--- config.mk ---
export PLATFORM = asap7
export DESIGN_NAME = tanh_share_arbiter
export DESIGN_NICKNAME = d
export VERILOG_FILES = /design/src/rtl/mlp_act_pkg.sv /design/src/rtl/rr_priority_pick.sv /design/src/rtl/tanh_share_arbiter.sv
export SDC_FILE = /design/constraint.sdc
export NUM_CORES = 1
export LEC_CHECK = 0
export BUFFER_PORTS_ARGS = -buffer_cell BUFx4_ASAP7_75t_R
export CAP_MARGIN = 20
export CORE_MARGIN = 1
export CORE_UTILIZATION = 51
export CORNER = TC
export CTS_CLUSTER_SIZE = 16
export DETAILED_ROUTE_END_ITERATION = 8
export MAX_ROUTING_LAYER = M5
export PLACE_DENSITY_LB_ADDON = 0.15
export SYNTH_ARGS = -nofsm -noshare
export SYNTH_HDL_FRONTEND = slang
export SYNTH_SLANG_ARGS = --single-unit
--- constraint.sdc ---
# times in ps, capacitances in fF
create_clock -name Clk -period 350 [get_ports Clk]
set_clock_uncertainty 20 [all_clocks]
set_input_delay 35 -clock Clk [delete_from_list [all_inputs] [get_ports Clk]]
set_output_delay 35 -clock Clk [all_outputs]
set_load 0.5 [all_outputs]
--- src/rtl/mlp_act_pkg.sv ---
// Shared types and fixed-point constants for the activation datapath.
package mlp_act_pkg;

    // Arbiter FSM states.
    typedef enum logic [1:0] {
        ST_IDLE  = 2'd0,
        ST_ISSUE = 2'd1,
        ST_WAIT  = 2'd2,
        ST_RESP  = 2'd3
    } arb_state_t;

    // Default datapath widths: angle is signed Q4.12, tanh result is signed Q4.13.
    localparam int ANGLE_W_DEF = 16;
    localparam int TANH_W_DEF  = 17;

    // Q-format fraction bits and the encoding of 1.0 in each format.
    localparam int ANGLE_FRAC = 12;
    localparam int TANH_FRAC  = 13;
    localparam logic [ANGLE_W_DEF-1:0] ANGLE_ONE = ANGLE_W_DEF'(1 << ANGLE_FRAC);
    localparam logic [TANH_W_DEF-1:0]  TANH_ONE  = TANH_W_DEF'(1 << TANH_FRAC);

endpackage

--- src/rtl/rr_priority_pick.sv ---
// Round-robin pick: first set request at or above ptr, wrapping past NREQ-1.
module rr_priority_pick #(
    parameter int NREQ = 4,
    parameter int IDW  = $clog2(NREQ)
) (
    input  logic [NREQ-1:0] req,
    input  logic [IDW-1:0]  ptr,
    output logic            valid,
    output logic [IDW-1:0]  index
);

    // Scan offsets from farthest to nearest so the nearest hit is written last.
    always_comb begin : pick
        logic [IDW-1:0] cand;
        valid = 1'b0;
        index = '0;
        cand  = '0;
        for (int off = NREQ - 1; off >= 0; off--) begin
            cand = IDW'((int'(ptr) + off) % NREQ);
            if (req[cand]) begin
                valid = 1'b1;
                index = cand;
            end
        end
    end

endmodule

--- src/rtl/tanh_share_arbiter.sv ---
// Shares one tanh engine between NREQ requesters with round-robin order and
// a WAIT-state timeout. Every output comes straight from a register.
module tanh_share_arbiter import mlp_act_pkg::*; #(
    parameter int NREQ        = 4,
    parameter int ANGLE_W     = ANGLE_W_DEF,
    parameter int TANH_W      = TANH_W_DEF,
    parameter int TIMEOUT_CYC = 63
) (
    input  logic                      Clk,
    input  logic                      Reset,
    input  logic [NREQ-1:0]           req,
    input  logic [NREQ*ANGLE_W-1:0]   angle,
    output logic [NREQ-1:0]           ack,
    output logic                      eng_start,
    output logic [ANGLE_W-1:0]        eng_angle,
    input  logic                      eng_done,
    input  logic [TANH_W-1:0]         eng_tanh,
    output logic                      rsp_valid,
    output logic [$clog2(NREQ)-1:0]   rsp_id,
    output logic [TANH_W-1:0]         rsp_tanh,
    output logic                      rsp_err,
    output logic                      busy
);

    localparam int IDW = $clog2(NREQ);
    localparam int TW  = $clog2(TIMEOUT_CYC + 1);

    arb_state_t state_q, state_d;

    logic [NREQ-1:0][ANGLE_W-1:0] angle_arr;
    logic [IDW-1:0]     sel_q, sel_d;
    logic [IDW-1:0]     rr_ptr_q, rr_ptr_d;
    logic [TW-1:0]      timer_q, timer_d;
    logic [NREQ-1:0]    ack_q, ack_d;
    logic               eng_start_q, eng_start_d;
    logic [ANGLE_W-1:0] eng_angle_q, eng_angle_d;
    logic               rsp_valid_q, rsp_valid_d;
    logic [IDW-1:0]     rsp_id_q, rsp_id_d;
    logic [TANH_W-1:0]  rsp_tanh_q, rsp_tanh_d;
    logic               rsp_err_q, rsp_err_d;
    logic               busy_q, busy_d;

    logic               pick_valid;
    logic [IDW-1:0]     pick_idx;

    assign angle_arr = angle;

    rr_priority_pick #(.NREQ(NREQ), .IDW(IDW)) u_pick (
        .req   (req),
        .ptr   (rr_ptr_q),
        .valid (pick_valid),
        .index (pick_idx)
    );

    // Next-state and next-output logic; ack/start/valid are one-cycle pulses.
    always_comb begin
        state_d     = state_q;
        sel_d       = sel_q;
        rr_ptr_d    = rr_ptr_q;
        timer_d     = timer_q;
        ack_d       = '0;
        eng_start_d = 1'b0;
        eng_angle_d = eng_angle_q;
        rsp_valid_d = 1'b0;
        rsp_id_d    = rsp_id_q;
        rsp_tanh_d  = rsp_tanh_q;
        rsp_err_d   = rsp_err_q;
        case (state_q)
            ST_IDLE: begin
                // Latch the winner now so ack/start are registered in ISSUE.
                if (pick_valid) begin
                    sel_d           = pick_idx;
                    eng_angle_d     = angle_arr[pick_idx];
                    ack_d[pick_idx] = 1'b1;
                    eng_start_d     = 1'b1;
                    state_d         = ST_ISSUE;
                end
            end
            ST_ISSUE: begin
                timer_d = '0;
                state_d = ST_WAIT;
            end
            ST_WAIT: begin
                // A result arriving on the timeout cycle still counts as success.
                if (eng_done) begin
                    rsp_tanh_d  = eng_tanh;
                    rsp_err_d   = 1'b0;
                    rsp_valid_d = 1'b1;
                    rsp_id_d    = sel_q;
                    state_d     = ST_RESP;
                end else if (timer_q == TW'(TIMEOUT_CYC - 1)) begin
                    rsp_tanh_d  = '0;
                    rsp_err_d   = 1'b1;
                    rsp_valid_d = 1'b1;
                    rsp_id_d    = sel_q;
                    state_d     = ST_RESP;
                end else begin
                    timer_d = timer_q + TW'(1);
                end
            end
            ST_RESP: begin
                rr_ptr_d = (sel_q == IDW'(NREQ - 1)) ? '0 : sel_q + IDW'(1);
                state_d  = ST_IDLE;
            end
            default: state_d = ST_IDLE;
        endcase
        busy_d = (state_d != ST_IDLE);
    end

    // State and output registers with synchronous active-low reset.
    always_ff @(posedge Clk) begin
        if (!Reset) begin
            state_q     <= ST_IDLE;
            sel_q       <= '0;
            rr_ptr_q    <= '0;
            timer_q     <= '0;
            ack_q       <= '0;
            eng_start_q <= 1'b0;
            eng_angle_q <= '0;
            rsp_valid_q <= 1'b0;
            rsp_id_q    <= '0;
            rsp_tanh_q  <= '0;
            rsp_err_q   <= 1'b0;
            busy_q      <= 1'b0;
        end else begin
            state_q     <= state_d;
            sel_q       <= sel_d;
            rr_ptr_q    <= rr_ptr_d;
            timer_q     <= timer_d;
            ack_q       <= ack_d;
            eng_start_q <= eng_start_d;
            eng_angle_q <= eng_angle_d;
            rsp_valid_q <= rsp_valid_d;
            rsp_id_q    <= rsp_id_d;
            rsp_tanh_q  <= rsp_tanh_d;
            rsp_err_q   <= rsp_err_d;
            busy_q      <= busy_d;
        end
    end

    assign ack       = ack_q;
    assign eng_start = eng_start_q;
    assign eng_angle = eng_angle_q;
    assign rsp_valid = rsp_valid_q;
    assign rsp_id    = rsp_id_q;
    assign rsp_tanh  = rsp_tanh_q;
    assign rsp_err   = rsp_err_q;
    assign busy      = busy_q;

endmodule

Word level (Yosys, flattened, before mapping)
Cells that the tools add are included.

operators by class
  $add $sub $neg = 5
  multiply operators = 0
  divide/modulo/power cells = 0
  $lt $le $gt $ge = 6
  equal/unequal tests = 7
  shifts and indexed selects = 0
  muxes and demuxes = 37
  bitwise logic cells = 0
  reductions and logical operators = 11

operator list
  cell                   number
  $mux W17               2
  $bmux W16 S2           1
  $mux W2                10
  $mux W16               1
  $lt A2 B3 Y1 const B   5
  $mux W1                14
  $mux W6                2
  $pmux W6 S2            1
  $bmux W1 S2            4
  $pmux W2 S4            1
  $reduce_and A2 Y1      4
  $add A6 B1 Y6 const B  1
  $eq A2 B2 Y1 const B   3
  $eq A6 B6 Y1 const B   1
  $reduce_and A3 Y1      2
  $reduce_bool A2 Y1     3
  $add A2 B1 Y2 const B  2
  $add A2 B2 Y2 const B  2
  $ne A2 B2 Y1 const B   2
  $demux W1 S2           1
  $eq A2 B1 Y1 const B   1
  $ge A2 B1 Y1 const B   1
  $logic_not A2 Y1       1
  $logic_and A1 B1 Y1    1

word-level totals
  flip-flop bits (word level) = 55
  bits in latches = 0
  bits in writable memories = 0
  bits in read-only memories = 0
  bits of input ports = 88
  output and inout bits = 43
  word-level logic and storage cells = 78
  memories = 0

Depth between registers and ports, before layout
Gate-level depths: netlist (run 1).

  depth after elaboration = 11
  depth in mapped cells = 7
  gate-level depth less buffers = 5

Modules after synthesis
From an unflattened synthesis (run 1), not the netlist that was laid out.

unflattened totals
  cells, all modules = 358
  area total of the unflattened synthesis = 41.903 µm²

modules (own cells, without submodules)
  module              instances  cells each  area each (µm²)  sequential area each (µm²)
  tanh_share_arbiter  1          344         40.620           16.038
  rr_priority_pick    1          14          1.283            0.000

Worst setup path before layout (run 1)
No wires, ideal clock.

  path kind = flip-flop to flip-flop
  start point = register timer_q[1]
  end point = register rsp_id_q[0] (netlist: rsp_id[0])
  setup time = 20.1 ps
  arrival = 237.1 ps
  required time = 309.9 ps
  slack = 72.8 ps
  cell stages (with the launch flop) = 7
  path buffers = 1
  period minus slack after synthesis = 277.2 ps
  cells stage by stage = DFFHQNx1 > OR2x2 > OR5x1 > AO21x2 > BUFx6f > NAND2x1 > OA211x2

between the ends
  word-level cells in the longest chain between the ends = 3

ends and longest elaborated chain
  item                                 line                       text
  start, declared                      tanh_share_arbiter.sv:33   logic [TW-1:0] timer_q, timer_d;
  start signal, assigned               tanh_share_arbiter.sv:129  timer_q <= timer_d;
  $eq A6 B6 Y1                         tanh_share_arbiter.sv:91   end else if (timer_q == TW'(TIMEOUT_CYC - 1)) begin
  $reduce_bool A2 Y1 (no source line)  -
  $reduce_and A2 Y1 (no source line)   -
  end signal, assigned                 tanh_share_arbiter.sv:134  rsp_id_q <= rsp_id_d;
  end, declared                        tanh_share_arbiter.sv:38   logic [IDW-1:0] rsp_id_q, rsp_id_d;

Every way passes these cells.
A chain may end at the register's enable or synchronous reset.

Worst setup path after layout (run 1)
  start point = register rr_ptr_q[0]
  end point = register eng_angle_q[13] (netlist: eng_angle[13])

between the ends
  word-level cells in the longest chain between the ends = 9
  elaborated cells on any way between the ends = 22
  classes of those cells = add/sub (3); mux (18); reduce/logical (1)

ends and longest elaborated chain
  item                            line                       text
  start, declared                 tanh_share_arbiter.sv:32   logic [IDW-1:0] rr_ptr_q, rr_ptr_d;
  start signal, assigned          tanh_share_arbiter.sv:128  rr_ptr_q <= rr_ptr_d;
  $add A2 B2 Y2                   rr_priority_pick.sv:19     cand = IDW'((int'(ptr) + off) % NREQ);
  $bmux W1 S2                     rr_priority_pick.sv:20     if (req[cand]) begin
  $mux W1 (implied by the code)   rr_priority_pick.sv:20
  $mux W2 (4 in series)           rr_priority_pick.sv:20
  $bmux W16 S2                    tanh_share_arbiter.sv:73   eng_angle_d = angle_arr[pick_idx];
  $mux W16 (implied by the code)  tanh_share_arbiter.sv:73
  end signal, assigned            tanh_share_arbiter.sv:132  eng_angle_q <= eng_angle_d;
  end, declared                   tanh_share_arbiter.sv:36   logic [ANGLE_W-1:0] eng_angle_q, eng_angle_d;

Several ways; a longest one is shown, not always the timed one. The select of a mux whose other input is x is not followed.

==> flow_summary.json, run 1 <==
{
  "status": "completed",
  "vias_per_cell": 7.095,
  "worst_pin_slew_ps": 120.3,
  "io_pins": 131,
  "yosys-top-cells-area": "DFFHQNx1, OA21x2, OA211x2, INVx1, AO221x1",
  "die_height_um": 11.38,
  "yosysWarningCount": 1,
  "p_comb_frac": 0.409,
  "numPortBuffers": 130,
  "grt_pass1_wl_um": 1808,
  "worstSetupPathType": "reg2reg",
  "critPathTopFamily": "compound AO/OA/AOI/OAI gates",
  "start_kind": "register",
  "max_cap_violations": 0,
  "cts_tree": "done",
  "syn_inst": 359,
  "numCtsBuffers": 5,
  "gp_congestion": 0.6188,
  "yosys.area.top_type_share": 0.3571,
  "grt_pass1_vias": 3874,
  "p_sw_frac": 0.3049,
  "clk_path_buf_depth": 2,
  "post_synth_num_cell_types": 34,
  "die_width_um": 11.38,
  "critPathBufInv": 1,
  "worstPathArrival_ps": 349,
  "finalSetupViolations": 0,
  "place_inst": 533,
  "die_area_um2": 129.6,
  "drt_wl_total_um": 1170,
  "final_cells": 592,
  "synth_area_um2": 44.91,
  "timing.hold.ws_ps": 2.134,
  "fmax_mhz": 3151,
  "via_count": 4200,
  "finalSetupTns_ps": 0,
  "htreeDepth": 2,
  "initial_utilization": 0.5236,
  "final_hold_viol_count": 0,
  "slowest_delay_ps": 93,
  "insertion_delay_ps": 63,
  "rows": 34,
  "wl_per_cell_um": 1.976,
  "fillers": 466,
  "min_path_type": "in2reg",
  "synth_seq_area_share": 0.3571,
  "core_area_um2": 85.76,
  "rsz0062_at_grt": "false",
  "p_seq_frac": 0.424,
  "p_int_mw": 0.3757,
  "final_antenna_net_count": 0,
  "p_per_area_mw_per_mm2": 8621,
  "first_pass_iters": 3,
  "final_max_slew_viol_count": 0,
  "p_leak_nw": 59.48,
  "finalNetCount": 611,
  "clk_root_buffer_cell": "BUFx2",
  "relSlewSlack": 0.6242,
  "drc": 0,
  "p_switching_mw": 0.1648,
  "drive_gt1_frac": 0.6240,
  "num_antenna_cells": 0,
  "syn_area_per_cell_um2": 0.1251,
  "cp-end-kind": "register",
  "clk_pin_slew_ps": 56,
  "power_frac_clock": 0.167,
  "postLayoutCellArea_um2": 62.71,
  "period_share": 0.9068,
  "synth-seq-cells": 55,
  "yosysTopAreaCell": "DFFHQNx1",
  "hpwl_um": 845.1,
  "layout_min_cycle_time_ps": 317.4,
  "place_area_um2": 57.88,
  "worstPathRequired_ps": 381,
  "path_cells": "NAND2x1 > AND2x2 > OA211x2 > AO221x1 > BUFx2 > OA21x2",
  "cts.sinks": 55,
  "cpMaxStageDelayCell": "DFFHQNx1",
  "syn_to_final_growth_pct": 39.64,
  "overflow": 0,
  "irDropWorstVdd_uv": 3082,
  "syn-num-nets": 447,
  "grt_max_degree": 54,
  "first_iter_violations": 179,
  "crit_fanout": 14,
  "ys.flop_type": "DFFHQNx1",
  "synthArstFlopShare": 0,
  "track_usage": 0.1426
}
==> path summary, 6_finish.rpt <==
path / start / to / slack, ps / cells past startpoint
worst max-delay path: rr_ptr_q[0] / eng_angle[13] / 33 / 6
worst min-delay path: Reset / timer_q[2] / 2 / 2
worst max register to register: rr_ptr_q[0] / eng_angle[13] / 33 / 6
worst min register to register: rsp_err / rsp_err / 36 / 1
==> final cells by class <==
type	count	area, µm²	area share
Multi-Input combinational cell	216	23.62	0.3767
Timing Repair Buffer	185	17.34	0.2764
Sequential cell	55	16.04	0.2558
Inverter	60	2.624	0.04185
Tap cell	68	1.983	0.03162
Clock inverter	3	0.7436	0.01186
Clock buffer	5	0.3645	0.005813
==> cells in the final DEF, fill, tap and decap left out, types with 2 or more instances in the layout <==
master	count
AO221x1	17
AOI221x1	2
NAND2x1	11
BUFx3	4
NOR2x1	3
OA211x2	44
AND3x1	7
OAI21x1	2
OR3x1	2
INVx1	60
BUFx4	130
BUFx2	56
AO32x1	18
OR2x2	6
DFFHQNx1	55
OR4x1	2
OA21x2	55
AO21x1	11
AND2x2	22
==> through the flow <==
stage	util	power [mW]	setup WS, ps
6_report	0.7312	0.5406	32.63
4_1_cts	0.7295	0.5394	38.22
2_1_floorplan	-	0.3778	72.83
3_5_place_dp	0.6749	0.4377	51.75
3_3_place_gp	0.6749	0.4366	53.28
5_1_grt	0.7312	0.5576	25.57
==> cells by family after synthesis <==
| logic type | count (synthesis) | synth area share |
|---|---|---|
| AO/OA/AOI/OAI | 156 | 0.4000 |
| AND/OR/NAND/NOR | 59 | 0.1224 |
| flip-flops | 55 | 0.3571 |
| buffers and inverters | 88 | 0.1169 |
| XOR/XNOR | 1 | 0.003571 |
==> power groups by stage <==
stage / sequential [mW] / combinational, mW / clock, mW
floorplan: 0.236 / 0.142 / 0
global placement: 0.238 / 0.199 / 0
detailed placement: 0.238 / 0.200 / 0
CTS: 0.229 / 0.220 / 0.0903
global route: 0.231 / 0.231 / 0.0962
finish: 0.229 / 0.221 / 0.0902
==> synthesized netlist by cell type (all sizes together), types with 2 or more instances <==
library cell  number
AOI221             2
OR4                2
AO32              18
AO221             17
AO21              12
OR2                6
OR3                3
AND3               8
DFFHQN            55
INV               60
OA211             44
BUF               28
NOR2               3
OA21              55
AND2              22
OAI21              2
NAND2             11
==> sequential cells by signal, indices dropped and copies added, names as in the netlist <==
name and count:
rr_ptr_q 2, sel_q 2, eng_angle 16, rsp_id 2, state_q 2, ack 4, busy 1, eng_start 1
rsp_valid 1, rsp_tanh 17, timer_q 6, rsp_err 1
==> layer usage <==
metal | GRT usage | wire length (µm) | vias up
M1 | - | - | 1620
M2 | 0.2442 | 412 | 2191
M3 | 0.2195 | 549 | 296
M4 | 0.03002 | 117 | 93
M5 | 0.03974 | 90 | 0
M6 | - | 0 | 0
M7 | - | 0 | -
==> what timing repair did <==
action                    CTS  global route
hold endpoints to repair   35             2
setup buffers               0             0
gates resized for setup     0             0
hold buffers               49             2
No activity file was read; power rests on OpenSTA's default activity.
==> run 2, diff against run 1 <==
Settings changed: RECOVER_POWER set to 50.
==> flow_summary.json, run 2 (same netlist as run 1, synthesis figures left out) <==
{
  "finalPower_mw": 0.5396,
  "numCtsBuffers": 5,
  "wl_per_cell_um": 1.976,
  "final_max_slew_viol_count": 0,
  "insertion_delay_ps": 63,
  "worstPathRequired_ps": 381,
  "largest_reg_flops": 17,
  "first_pass_iters": 4,
  "die_area_um2": 129.6,
  "multi_input_area_um2": 23.61,
  "final_common_cell": "BUFx4",
  "worstPathArrival_ps": 347,
  "via_count": 4196,
  "numPortBuffers": 130,
  "rrSetupSlack_ps": 34,
  "first_iter_violations": 182,
  "clk_path_buf_depth": 2,
  "worst_pin_slew_ps": 125.1,
  "fmax_mhz": 3167,
  "die_width_um": 11.38,
  "clk_pin_slew_ps": 59,
  "htreeDepth": 2,
  "worstSetupPathType": "reg2reg",
  "irDropWorstVdd_uv": 3083,
  "initial_utilization": 0.5236,
  "postLayoutCoreUtil": 0.7309,
  "cts_tree": "done",
  "crit_top_cell": "OA21x2",
  "place_area_um2": 57.88,
  "finalNetCount": 611,
  "slowest_delay_ps": 84,
  "cts.sinks": 55,
  "layout_common_cells": "BUFx4, INVx1, BUFx2, OA21x2, DFFHQNx1",
  "postLayoutCellArea_um2": 62.68,
  "rows": 34,
  "highest_layer": "M5",
  "final_antenna_net_count": 0,
  "min_path_type": "in2reg",
  "max_cap_violations": 0,
  "finalSetupViolations": 0,
  "cpMaxStageDelayCell": "DFFHQNx1",
  "rsz0062_at_grt": "false",
  "relSlewSlack": 0.6090,
  "drive_gt1_frac": 0.6221,
  "wl_m2_um": 422,
  "wl_m4_um": 113,
  "die_height_um": 11.38,
  "drt_wl_total_um": 1170,
  "num_antenna_cells": 0,
  "layout_min_cycle_time_ps": 315.7,
  "postCtsSetupRepairBufs": 0,
  "grt_pass1_wl_um": 1808,
  "fillers": 468,
  "grt_pass1_vias": 3874,
  "start_kind": "register",
  "place_inst": 533,
  "status": "completed",
  "path_cells": "INVx1 > NAND2x1 > OA211x2 > OA21x2 > OA21x2",
  "drc": 0,
  "clk_root_buffer_cell": "BUFx2",
  "crit_fanout": 17,
  "io_pins": 131,
  "hpwl_um": 845.1,
  "cp-end-kind": "register",
  "core_area_um2": 85.76,
  "grt_max_degree": 54,
  "p_per_area_mw_per_mm2": 8610,
  "regArea_um2": 16.04,
  "p_leak_nw": 59.42,
  "track_usage": 0.1426,
  "finalSetupTns_ps": 0,
  "period_share": 0.9021,
  "vias_per_cell": 7.088,
  "wl_m3_um": 543,
  "final_hold_viol_count": 0,
  "syn_to_final_growth_pct": 39.58,
  "overflow": 0,
  "gp_congestion": 0.6188,
  "final_cells": 592
}
-- run 2: cell types whose count changed in the layout (fill, tap and decap cells not counted) --
cell    previous run  this run
AND3x1             7         8
AND3x2             1         0
BUFx2             56        57
BUFx3              4         3
-- run 2: worst paths after layout --
kind | startpoint | to | depth (start not counted)
setup / recovery | rr_ptr_q[1] | eng_angle[12] | 5
hold / removal | Reset | timer_q[2] | 2
setup reg to reg | rr_ptr_q[1] | eng_angle[12] | 5
hold reg to reg | rsp_err | rsp_err | 1
-- run 2: layout make-up --
type                       count  share of cell area
sequential                    55              0.2559
clock buffer                   5            0.005815
tap                           68             0.03164
inverter                      60             0.04187
clock inverter                 3             0.01186
multi-input combinational    216              0.3766
timing repair buffer         185              0.2763
-- run 2: what timing repair did --
item | CTS | global route
hold buffers | 49 | 2
setup endpoints to repair | 0 | 0
hold endpoints to repair | 35 | 2
gates resized for setup | 0 | 0
-- run 2: per-layer routing --
layer  vias up  GRT usage
M3         289     0.2195
M6           0          -
M4         104    0.03002
M1        1620          -
M2        2183     0.2442
M7           -          -
M5           0    0.03974
-- run 2: worst max-delay path, delay by kind of cell (launching register included) --
kind / cells / cell delay, ps
buffers and inverters: 1 / 35
AO/OA/AOI/OAI: 3 / 89
flip-flops: 1 / 84
AND/OR/NAND/NOR: 1 / 70
-- run 2: power by group --
group / internal, mW / switching [mW]
sequential: 0.218 / 0.0108
clock: 0.0214 / 0.0685
combinational: 0.135 / 0.0851
-- run 2: metrics by stage --
step,setup WS (ps),hold WS [ps]
6_report,34.27,2.180
2_1_floorplan,72.83,35.61
3_5_place_dp,51.75,37.99
5_1_grt,25.57,1.504
4_1_cts,38.22,0.3597
3_3_place_gp,53.28,38.27
